## config.mk

```make
export PLATFORM = asap7
export DESIGN_NAME = handle_tracker
export DESIGN_NICKNAME = d
export VERILOG_FILES = /design/src/rtl/handle_tracker.sv
export SDC_FILE = /design/constraint.sdc
export NUM_CORES = 1
export LEC_CHECK = 0
export BUFFER_PORTS_ARGS = -buffer_cell BUFx4_ASAP7_75t_R
export CAP_MARGIN = 20
export CORE_ASPECT_RATIO = 1.4
export CORE_MARGIN = 1
export CORE_UTILIZATION = 63
export CORNER = BC
export CTS_CLUSTER_SIZE = 28
export DETAILED_ROUTE_END_ITERATION = 12
export PLACE_DENSITY = 0.95
export SLEW_MARGIN = 20
export SYNTH_ARGS = -nofsm -noshare
export SYNTH_HDL_FRONTEND = slang
export SYNTH_SLANG_ARGS = --single-unit
```

## constraint.sdc

```tcl
# times in ps, capacitances in fF
create_clock -name clock -period 460 [get_ports clock]
set_clock_uncertainty 5 [all_clocks]
set_input_delay 92 -clock clock [delete_from_list [all_inputs] [get_ports clock]]
set_output_delay 92 -clock clock [all_outputs]
set_load 5 [all_outputs]
```

## src/rtl/handle_tracker.sv

```systemverilog
// handle_tracker: per-frame centroid and pixel-count tracking of two colour markers,
// using a shared serial restoring divider with a fixed 121-cycle latency.
module handle_tracker #(
    parameter int MIN_PIXELS  = 16,
    parameter int LOST_FRAMES = 8
) (
    input  logic        clock,
    input  logic        reset_n,
    input  logic [10:0] hcount,
    input  logic [9:0]  vcount,
    input  logic        pix_valid,
    input  logic        top_match,
    input  logic        bottom_match,
    input  logic        frame_end,
    output logic [10:0] handle_top_x,
    output logic [9:0]  handle_top_y,
    output logic [10:0] handle_top_z,
    output logic [10:0] handle_bottom_x,
    output logic [9:0]  handle_bottom_y,
    output logic [10:0] handle_bottom_z,
    output logic        coords_valid,
    output logic        busy,
    output logic        tracking_lost
);
    localparam int MW = $clog2(LOST_FRAMES + 1);
    localparam logic [MW-1:0] LOST = MW'(LOST_FRAMES);
    localparam logic [19:0] MINP = 20'(MIN_PIXELS);

    typedef enum logic [1:0] {IDLE, DIV, UPDATE} state_t;
    state_t state, state_nx;

    logic [29:0] top_sx, bot_sx, snap_tsx, snap_bsx;
    logic [28:0] top_sy, bot_sy, snap_tsy, snap_bsy;
    logic [19:0] top_cnt, bot_cnt, snap_tc, snap_bc;
    logic [4:0]  bit_idx;
    logic [1:0]  slot;
    logic [29:0] dq, dividend, cur_dq, dq_nx;
    logic [19:0] rem, cur_rem, divisor, rem_nx;
    logic [20:0] shifted;
    logic [10:0] q_tx, q_bx, z_t, z_b;
    logic [9:0]  q_ty, q_by;
    logic [MW-1:0] top_miss, bot_miss, top_miss_nx, bot_miss_nx;
    logic top_found, bot_found, start, update, last_step, step_en, qbit;

    always_ff @(posedge clock or negedge reset_n)
        if (!reset_n)
            state <= IDLE;
        else
            state <= state_nx;

    always_comb
        state_nx = (state == IDLE) ? (frame_end ? DIV : IDLE) :
                   (state == DIV)  ? ((slot == 2'd3 && last_step) ? UPDATE : DIV) : IDLE;

    always_comb begin
        busy   = state != IDLE;
        update = state == UPDATE;
        start  = state == IDLE && frame_end;
    end

    // A frame_end always empties the accumulators; only an idle one snapshots them.
    always_ff @(posedge clock or negedge reset_n)
        if (!reset_n) begin
            top_sx  <= '0;
            top_sy  <= '0;
            top_cnt <= '0;
            bot_sx  <= '0;
            bot_sy  <= '0;
            bot_cnt <= '0;
        end else if (frame_end) begin
            top_sx  <= '0;
            top_sy  <= '0;
            top_cnt <= '0;
            bot_sx  <= '0;
            bot_sy  <= '0;
            bot_cnt <= '0;
        end else begin
            if (pix_valid && top_match) begin
                top_sx  <= top_sx + 30'(hcount);
                top_sy  <= top_sy + 29'(vcount);
                top_cnt <= top_cnt + 20'd1;
            end
            if (pix_valid && bottom_match) begin
                bot_sx  <= bot_sx + 30'(hcount);
                bot_sy  <= bot_sy + 29'(vcount);
                bot_cnt <= bot_cnt + 20'd1;
            end
        end

    always_ff @(posedge clock or negedge reset_n)
        if (!reset_n) begin
            snap_tsx <= '0;
            snap_tsy <= '0;
            snap_tc  <= '0;
            snap_bsx <= '0;
            snap_bsy <= '0;
            snap_bc  <= '0;
        end else if (start) begin
            snap_tsx <= top_sx;
            snap_tsy <= top_sy;
            snap_tc  <= top_cnt;
            snap_bsx <= bot_sx;
            snap_bsy <= bot_sy;
            snap_bc  <= bot_cnt;
        end

    always_comb begin
        top_found = snap_tc >= MINP;
        bot_found = snap_bc >= MINP;
        last_step = bit_idx == 5'd29;
        dividend  = (slot == 2'd0) ? snap_tsx : (slot == 2'd1) ? {1'b0, snap_tsy} :
                    (slot == 2'd2) ? snap_bsx : {1'b0, snap_bsy};
        divisor   = slot[1] ? snap_bc : snap_tc;
        step_en   = slot[1] ? bot_found : top_found;
        cur_dq    = (bit_idx == 5'd0) ? dividend : dq;
        cur_rem   = (bit_idx == 5'd0) ? 20'd0 : rem;
        shifted   = {cur_rem, cur_dq[29]};
        qbit      = shifted >= {1'b0, divisor};
        rem_nx    = qbit ? shifted[19:0] - divisor : shifted[19:0];
        dq_nx     = {cur_dq[28:0], qbit};
    end

    // Each 30-cycle slot yields one quotient; slots of a missed marker idle.
    always_ff @(posedge clock or negedge reset_n)
        if (!reset_n) begin
            bit_idx <= '0;
            slot    <= '0;
            dq      <= '0;
            rem     <= '0;
            q_tx    <= '0;
            q_ty    <= '0;
            q_bx    <= '0;
            q_by    <= '0;
        end else if (state == DIV) begin
            bit_idx <= last_step ? 5'd0 : bit_idx + 5'd1;
            if (last_step)
                slot <= slot + 2'd1;
            if (step_en) begin
                dq  <= dq_nx;
                rem <= rem_nx;
            end
            if (step_en && last_step) begin
                if (slot == 2'd0) q_tx <= dq_nx[10:0];
                if (slot == 2'd1) q_ty <= dq_nx[9:0];
                if (slot == 2'd2) q_bx <= dq_nx[10:0];
                if (slot == 2'd3) q_by <= dq_nx[9:0];
            end
        end

    always_comb begin
        z_t         = |snap_tc[19:11] ? 11'd2047 : snap_tc[10:0];
        z_b         = |snap_bc[19:11] ? 11'd2047 : snap_bc[10:0];
        top_miss_nx = top_found ? '0 : (top_miss == LOST) ? LOST : top_miss + 1'b1;
        bot_miss_nx = bot_found ? '0 : (bot_miss == LOST) ? LOST : bot_miss + 1'b1;
    end

    always_ff @(posedge clock or negedge reset_n)
        if (!reset_n) begin
            handle_top_x    <= '0;
            handle_top_y    <= '0;
            handle_top_z    <= '0;
            handle_bottom_x <= '0;
            handle_bottom_y <= '0;
            handle_bottom_z <= '0;
            top_miss        <= LOST;
            bot_miss        <= LOST;
            tracking_lost   <= 1'b1;
            coords_valid    <= 1'b0;
        end else begin
            coords_valid <= update;
            if (update) begin
                top_miss      <= top_miss_nx;
                bot_miss      <= bot_miss_nx;
                tracking_lost <= (top_miss_nx == LOST) || (bot_miss_nx == LOST);
                if (top_found) begin
                    handle_top_x <= q_tx;
                    handle_top_y <= q_ty;
                    handle_top_z <= z_t;
                end
                if (bot_found) begin
                    handle_bottom_x <= q_bx;
                    handle_bottom_y <= q_by;
                    handle_bottom_z <= z_b;
                end
            end
        end
endmodule

```

# Word level (Yosys, flattened, before mapping)
# Index checks and enable logic that the tools add are counted.
# word_totals
regBits	491
in_bits	27
out_inout_bits	67
word_cells	108
# classes
addsub	11
n_lt_le_gt_ge	3
eq_ne	10
mux	31
n_reduce_logical	22
# ops
operator	count
30-bit two-way mux	8
20-bit two-way mux	7
29-bit two-way mux	4
30-bit by 11-bit adder with 30-bit output	2
29-bit by 10-bit adder with 29-bit output	2
20-bit by 1-bit adder with 20-bit output, second input constant	2
20-bit by 5-bit greater-or-equal comparator with 1-bit output, second input constant	2
11-bit two-way mux	2
21-bit by 20-bit greater-or-equal comparator with 1-bit output	1
20-bit subtractor	1
9-bit OR reduction	2
4-bit == test, second input constant	4
4-bit two-way mux	4
3-bit AND reduction	4
4-bit by 1-bit adder with 4-bit output, second input constant	2
2-bit AND reduction	4
2-bit == test, second input constant	3
2-bit two-way mux	3
2-bit nonzero test	3
5-bit by 1-bit adder with 5-bit output, second input constant	1
5-bit == test, second input constant	1
1-bit logical AND	5
5-bit zero test	1
5-bit two-way mux	1
other kinds (5)	8

# Logic depth before layout (Yosys ltp)
# Gate-level depths: netlist (run 1).
# logic_depth
word_depth	7
mapped_depth	17
mapped_depth_nobuf	14

# Worst setup path before layout (run 1)
# Ideal clock, no wire load.
# synth_timing
path_kind	input to register
from	input vcount[0]
to	register top_sy[27]
setup_ps	14.6
arrival_time_ps	413.1
required_ps	440.4
setup_slack_ps	27.2
stages	13
path_buffers	0
cell_sequence	AND2x2 FAx1 INVx1 FAx1 MAJx2 MAJx2 OR3x1 AO211x2 OR5x1 OR5x1 OR3x1 XOR2x2 AND2x2
# synth_between
elab_chain_len	3
# synth_lines
element	line	rtl
start, declared	10	input logic [9:0] vcount,
29-bit by 10-bit adder with 29-bit output	80	top_sy <= top_sy + 29'(vcount);
29-bit two-way mux	78	if (pix_valid && top_match) begin
29-bit two-way mux	70	end else if (frame_end) begin
end signal, assigned	80	
end, declared	33	logic [28:0] top_sy, bot_sy, snap_tsy, snap_bsy;
# Every way passes these cells. The select of a mux whose other input is x is not followed.
# A chain may end at the register's enable or synchronous reset.

# Worst setup path after layout (run 1)
# layout_timing
from	register bit_idx[1]
to	register rem[17]
# layout_between
elab_chain_len	4
# layout_lines
element	line	rtl
start, declared	35	logic [4:0] bit_idx;
start signal, assigned	135	bit_idx <= last_step ? 5'd0 : bit_idx + 5'd1;
5-bit zero test (*)	115, 116	
30-bit two-way mux / 20-bit two-way mux (equally long branches)	115, 116	
20-bit subtractor / 21-bit by 20-bit greater-or-equal comparator with 1-bit output (equally long branches)	119, 118	
20-bit two-way mux (*)	119	rem_nx = qbit ? shifted[19:0] - divisor : shifted[19:0];
end signal, assigned	140	rem <= rem_nx;
end, declared	38	logic [19:0] rem, cur_rem, divisor, rem_nx;
# Mark *: on every way between the ends. The rest lies on a longest branch, timed or not.

==> summary.md, run 1 <==
| Metric | Value |
|---|---|
| Status | `complete, no violations` |
| Fraction of layout cells with a size suffix above 1 | `0.298` |
| Slew @ Worst Pin | `about 230 ps` |
| R2R Path Start | `bit_idx[1]` |
| Grt total ovfl | `0` |
| Routed len/inst | `about 2.2 um` |
| Leak pwr | `230 nW` |
| Largest net degree at the start of global routing | `between 100 and 150` |
| Max_slew headroom | `0.294` |
| Max cap viols | `0` |
| CTS hold repair buffers | `0` |
| Final setup violation count | `0` |
| Post-route ant nets | `0` |
| Clock sink count | `491` |
| # rows | `between 100 and 150` |
| Crit share post-route | `0.960` |
| RR Endpoint | `rem[17]` |
| Hold slack | `between 10 and 15 ps` |
| H-tree depth | `1` |
| Die Y | `roughly 32 um` |
| WL final | `7.72 mm` |
| Die area | `between 700 and 800 um2` |
| Final #Nets | `approximately 3.3k` |
| Mapped Area | `just over 400 um2` |
| Crit-path cells | `AND5x2, BUFx6f, NOR2x1, XOR2x2, AND2x2, OA211x2, AND3x1, AO222x2, OR2x2, NAND2x2, OA211x2` |
| Die Span X | `roughly 23 um` |
| Worst reg2reg path depth | `11` |
| 1st-iter DRT viols | `~820` |
| P&R area growth vs syn | `10.1%` |
| Syn Inst Count | `between 2k and 3k` |
| Syn Area/Cell | `between 0.1 and 0.15 um2` |
| IR drop worst, VDD | `between 10 and 15 mV` |
| Max Freq | `2.26 GHz` |
| Share of synthesized registers carrying an async set or reset | `1.00` |
| Clock Path Buffers | `3` |
| IO Pins | `94` |
| Seq cells post-synth | `between 400 and 500` |
| Final HPWL DP | `~5.6 mm` |
| First-pass DRT Iterations | `4` |
| Slew Viols, Final | `0` |
| Global Route Usage Sum | `0.122` |
| N_diodes | `0` |
| Synth Flop Type | `DFFASRHQNx1` |
| Vias in the first global route | `between 20k and 25k` |
| RSZ-0062 raised after global routing | `no` |
| Post-synth cell types | `49` |
| Total CTS buffers | `24` |
| Dpl ws | `just under 5 ps` |
| RePlAce Congestion | `just under 0.6` |
| Skew-Pair Late Insertion Delay | `~78 ps` |
| Fin crit period | `between 400 and 500 ps` |
| Hold Vio Cnt, Final | `0` |
| Final core utilization | `0.704` |
| Initial core utilization | `0.639` |
| Vias/cell | `approximately 7.7` |
| CTS root buffer | `BUFx8` |
| Bufs and invs on worst path | `1` |
| Worst setup EP type | `flip-flop` |
| Wire length on M3 | `approximately 4.3 mm` |
| Worst Path Max Fanout | `26` |
| DR vias | `approximately 27k` |
| Most frequent CP cell | `OA211x2` |
| Worst EP arrival | `~500 ps` |
| TritonCTS clock tree | `done` |
| Core Area | `roughly 640 um2` |
| YS warnings | `1` |
| DRC viols | `0` |
| Startpoint types | `flip-flop` |
| Reg clk slew, reported paths | `around 15 ps` |
| CP peak stage delay | `61 ps` |
| CP required | `514 ps` |
| Register area share after synthesis | `0.459` |
| CTS resizes | `0` |
| Critical path's slowest cell | `DFFASRHQNx1` |
| Commonest cells after routing, fill and taps aside | `DFFASRHQNx1, TIEHIx1, NAND2x1` |
| CP delay by family, top | `simple AND/OR/NAND/NOR gates` |
| HP Class | `in2async` |
| First-pass GRT wire length | `~12 mm` |
| Total negative slack | `0 ps` |
| Power Total | `about 0.0074 W` |
| WS Path Type | `reg2reg` |
| M4 WL | `about 910 um` |
| Final worst setup slack | `18.2 ps` |
| Port Buf Inserts | `93` |
| Setup bufs post-CTS | `0` |
| Slack of the worst reg-to-reg path | `18 ps` |
| Pwr dens | `approximately 17000 nW/um2` |
| M2 wire length | `roughly 2.3 mm` |
## cells by family after synthesis
logic type / share of synthesized area
AND/OR/NAND/NOR: 0.228
flip-flops: 0.459
XOR/XNOR: 0.0495
AO/OA/AOI/OAI: 0.192
other: 0.000108
buffers and inverters: 0.0576
adder cells (fa/ha/maj): 0.0143
## worst max path at each step
stage	startpoint	to	cells after the start	slack, ps
6_report	bit_idx[1]	rem[17]	11	18
5_1_grt	bit_idx[1]	rem[17]	11	16
4_1_cts	bit_idx[1]	rem[17]	11	30
3_5_place_dp	vcount[0]	top_sy[27]	14	5
3_3_place_gp	vcount[0]	top_sy[27]	14	8
2_1_floorplan	vcount[0]	top_sy[27]	13	27
## per-layer routing
layer	up-vias	track usage	part of all wire
M5	0	0.0187	0.020
M2	15080	0.279	0.30
M7	-	0	0
M6	0	0	0
M4	121	0.0125	0.12
M3	1948	0.281	0.56
M1	9822	-	-
## registers in the layout, summed over array words and instances (netlist names), 29 cells and up
name	flops
snap_bsy	29
snap_tsy	29
top_sx	30
dq	30
top_sy	29
snap_bsx	30
bot_sx	30
bot_sy	29
snap_tsx	30
## where the power goes
group | internal (W) | switching, W
sequential | 0.00194 | 0.000387
combinational | 0.00206 | 0.00188
clock | 0.000579 | 0.000580
## layout make-up
class | instances | area (um2)
clock buffer | 33 | 9.04
inverter | 248 | 10.9
tap | 220 | 6.42
tie | 491 | 21.5
clock inverter | 11 | 1.81
fill | 2711 | 188
timing repair buffer | 142 | 14.7
sequential | 491 | 186
multi-input combinational | 1864 | 196
## cell usage after synthesis, drive strengths merged, types with 59 or more instances
cell	instances	area, um2
INV	248	10.8
AND2	231	20.2
AND3	139	12.2
OR2	64	5.69
BUF	159	12.5
OA211	78	9.10
OA21	213	21.7
DFFASRHQN	491	186
XNOR2	81	13.0
OR3	116	10.1
NAND2	288	25.3
AO21	122	10.7
AOI21	131	15.3
OAI21	59	6.88
## worst reg2reg max path, delay by kind of cell (launching register included)
| family | cells | stage delay, ps |
|---|---|---|
| XOR/XNOR | 1 | 28 |
| AND/OR/NAND/NOR | 6 | 208 |
| flip-flops | 1 | 61 |
| buffers and inverters | 1 | 28 |
| AO/OA/AOI/OAI | 3 | 96 |
## metrics by stage
| stage | cell area (um2) | instances |
|---|---|---|
| final | 447 | 3500 |
| after global routing | 447 | 3500 |
| after CTS | 447 | 3500 |
| after detailed placement | 436 | 3456 |
| after global placement | 436 | 3456 |
| after floorplan | 427 | 3253 |
No activity file was read; power rests on OpenSTA's default activity.
==> inputs of run 2 (changes only) <==
--- a/config.mk
+++ b/config.mk
@@ -14,5 +14,5 @@
 export CTS_CLUSTER_SIZE = 28
 export DETAILED_ROUTE_END_ITERATION = 12
-export PLACE_DENSITY = 0.95
+export PLACE_DENSITY = 0.83
 export SLEW_MARGIN = 20
 export SYNTH_ARGS = -nofsm -noshare
==> constraint.sdc (replaced) <==
# times in ps, capacitances in fF
create_clock -name clock -period 460 [get_ports clock]
set_clock_uncertainty 5 [all_clocks]
set_input_delay 0 -clock clock [delete_from_list [all_inputs] [get_ports clock]]
set_output_delay 0 -clock clock [all_outputs]
set_load 5 [all_outputs]
==> run 2 against run 1 <==
Compared with the run above:
- power increased by 0.20%
- critical path depth is 3 higher
- non-clock buffer count up 105
- fmax up 1.3%
- via count up 2.3%
- routed wire length rose by 3.3%
- final area is 1.7% higher
- hold slack lost 6.2 ps
- sequential share of layout area shrank 0.69 points
- global-route usage is 0.32 points higher
- first-iteration DRC count shrank 11%
- sequential power is essentially flat
- largest power group unchanged
==> summary.md, run 2 (synthesis results as in run 1) <==
| Metric | Value |
|---|---|
| CTS hold repair buffers | `~120` |
| Pwr dens | `approximately 16000 nW/um2` |
| Hold path start | `hcount[9]` |
| Hold Path End | `top_sx[9]` |
| Skew-Pair Late Insertion Delay | `roughly 76 ps` |
| DRC viols | `0` |
| Worst Hold Path Cells | `6` |
| Worst setup EP type | `flip-flop` |
| Bufs and invs on worst path | `2` |
| Comb pwr share | `0.534` |
| Sw Share | `0.382` |
| Startpoint types | `flip-flop` |
| CP delay by family, top | `simple AND/OR/NAND/NOR gates` |
| Slew @ Worst Pin | `~280 ps` |
| WL final | `~8 mm` |
| Reg clk slew, reported paths | `around 16 ps` |
| Grt total ovfl | `0` |
| Clock Path Buffers | `3` |
| R2R Path Start | `top_sy[0]` |
| DR vias | `27.6k` |
| HP Class | `in2reg` |
| 1st-iter DRT viols | `slightly above 700` |
| RePlAce Congestion | `0.599` |
| Global Route Usage Sum | `0.125` |
| Commonest cells after routing, fill and taps aside | `DFFASRHQNx1, TIEHIx1, NAND2x1` |
| N_diodes | `0` |
| Largest net degree at the start of global routing | `~150` |
| TritonCTS clock tree | `done` |
| Port Buf Inserts | `93` |
| Fin crit period | `436 ps` |
| RSZ-0062 raised after global routing | `no` |
| Initial core utilization | `0.639` |
| Die area | `around 750 um2` |
| Clk pwr share | `0.153` |
| Hold Vio Cnt, Final | `0` |
| WS Path Type | `reg2reg` |
| # rows | `between 100 and 150` |
| Total CTS buffers | `24` |
| IO Pins | `94` |
| CP Launch Point | `top_sy[0]` |
| Max cap viols | `0` |
| Leak pwr | `between 200 and 250 nW` |
| Max Freq | `roughly 2.3 GHz` |
| Die Span X | `between 20 and 25 um` |
| Flop pwr share | `0.313` |
| Clock sink count | `between 400 and 500` |
| First-pass DRT Iterations | `4` |
| Core Area | `between 600 and 700 um2` |
| Fraction of layout cells with a size suffix above 1 | `0.320` |
| Routed len/inst | `approximately 2.2 um` |
| CP peak stage delay | `slightly above 50 ps` |
| Setup bufs post-CTS | `0` |
| Slew Viols, Final | `0` |
| Final HPWL DP | `5.51 mm` |
| Worst EP arrival | `slightly below 500 ps` |
| Placed insts | `3439` |
| CTS root buffer | `BUFx8` |
| P&R area growth vs syn | `12.0%` |
| CP required | `between 500 and 600 ps` |
| Final #Nets | `3400` |
| Critical path's slowest cell | `OR5x1` |
| IR drop worst, VDD | `~10 mV` |
| Vias/cell | `roughly 7.7` |
| Slack of the worst reg-to-reg path | `24 ps` |
| RR Endpoint | `top_sy[27]` |
| Worst reg2reg path depth | `14` |
| Vias in the first global route | `~25k` |
| Crit-path cells | `INVx1, AND2x2, FAx1, INVx1, FAx1, MAJx2, MAJx2, OR3x1, AO211x2, OR5x1, OR5x1, OR3x1, XOR2x2, AND2x2` |
| Status | `complete, no violations` |
| Worst Path Max Fanout | `6` |
| H-tree depth | `1` |
| Crit share post-route | `0.948` |
| Final setup violation count | `0` |
| Post-route ant nets | `0` |
| Die Y | `roughly 32 um` |
| Final std cells w/o fill | `3604` |
| Cell Int Power | `around 0.0046 W` |
| Psw | `about 0.0028 W` |
| Max_slew headroom | `0.136` |
| First-pass GRT wire length | `12.7 mm` |
| Total negative slack | `0 ps` |
[run 2: changes by cell type in the layout (fill, tap and decap cells not counted), sizes merged]
| cell | delta |
|---|---|
| CKINVDC | -1 |
| BUF | +105 |
[run 2: through the flow]
stage	worst slack (ps)	power, W	utilization	area, um2	hold slack, ps
finish	23.8	0.00744	0.716	454	3.90
global route	19.3	0.00763	0.716	454	1.72
CTS	29.1	0.00740	0.714	454	0.0388
detailed placement	38.9	0.00625	0.684	434	1.36
global placement	42.4	0.00619	0.684	434	4.87
floorplan	61.8	0.00587	-	427	-30.8
[run 2: worst reg2reg max path: stages, from the launching register on]
cell	delay (ps)
DFFASRHQNx1	49
INVx1	12
AND2x2	17
FAx1	19
INVx1	16
FAx1	23
MAJx2	26
MAJx2	24
OR3x1	26
AO211x2	25
OR5x1	48
OR5x1	52
OR3x1	34
XOR2x2	29
AND2x2	14
[run 2: layout make-up]
| cell class | count | area [um2] |
|---|---|---|
| multi-input combinational | 1864 | 196 |
| sequential | 491 | 186 |
| fill | 3060 | 181 |
| timing repair buffer | 247 | 22.6 |
| tie | 491 | 21.5 |
| inverter | 248 | 10.9 |
| clock buffer | 33 | 9.05 |
| tap | 220 | 6.42 |
| clock inverter | 10 | 1.39 |
[run 2: metal layers]
layer	routed length [um]	vias to the layer above	GRT usage
M1	-	10030	-
M2	2550	15596	0.289
M3	4420	1810	0.285
M4	823	163	0.0138
M5	177	2	0.0193
M6	3	0	0
M7	0	-	0
[run 2: power groups by stage]
stage               combinational, W  sequential, W  clock [W]
floorplan                    0.00358        0.00228          0
global placement             0.00383        0.00235          0
detailed placement           0.00389        0.00236          0
CTS                          0.00393        0.00233    0.00114
global route                 0.00410        0.00235    0.00118
finish                       0.00397        0.00233    0.00114
[run 2: worst max-delay path by stage]
stage                     cells after the start  slack, ps          to
after floorplan                              14         62  top_sy[27]
after global placement                       14         42  top_sy[27]
after global routing                         14         19  top_sy[27]
after detailed placement                     14         39  top_sy[27]
after CTS                                    14         29  top_sy[27]
final                                        14         24  top_sy[27]
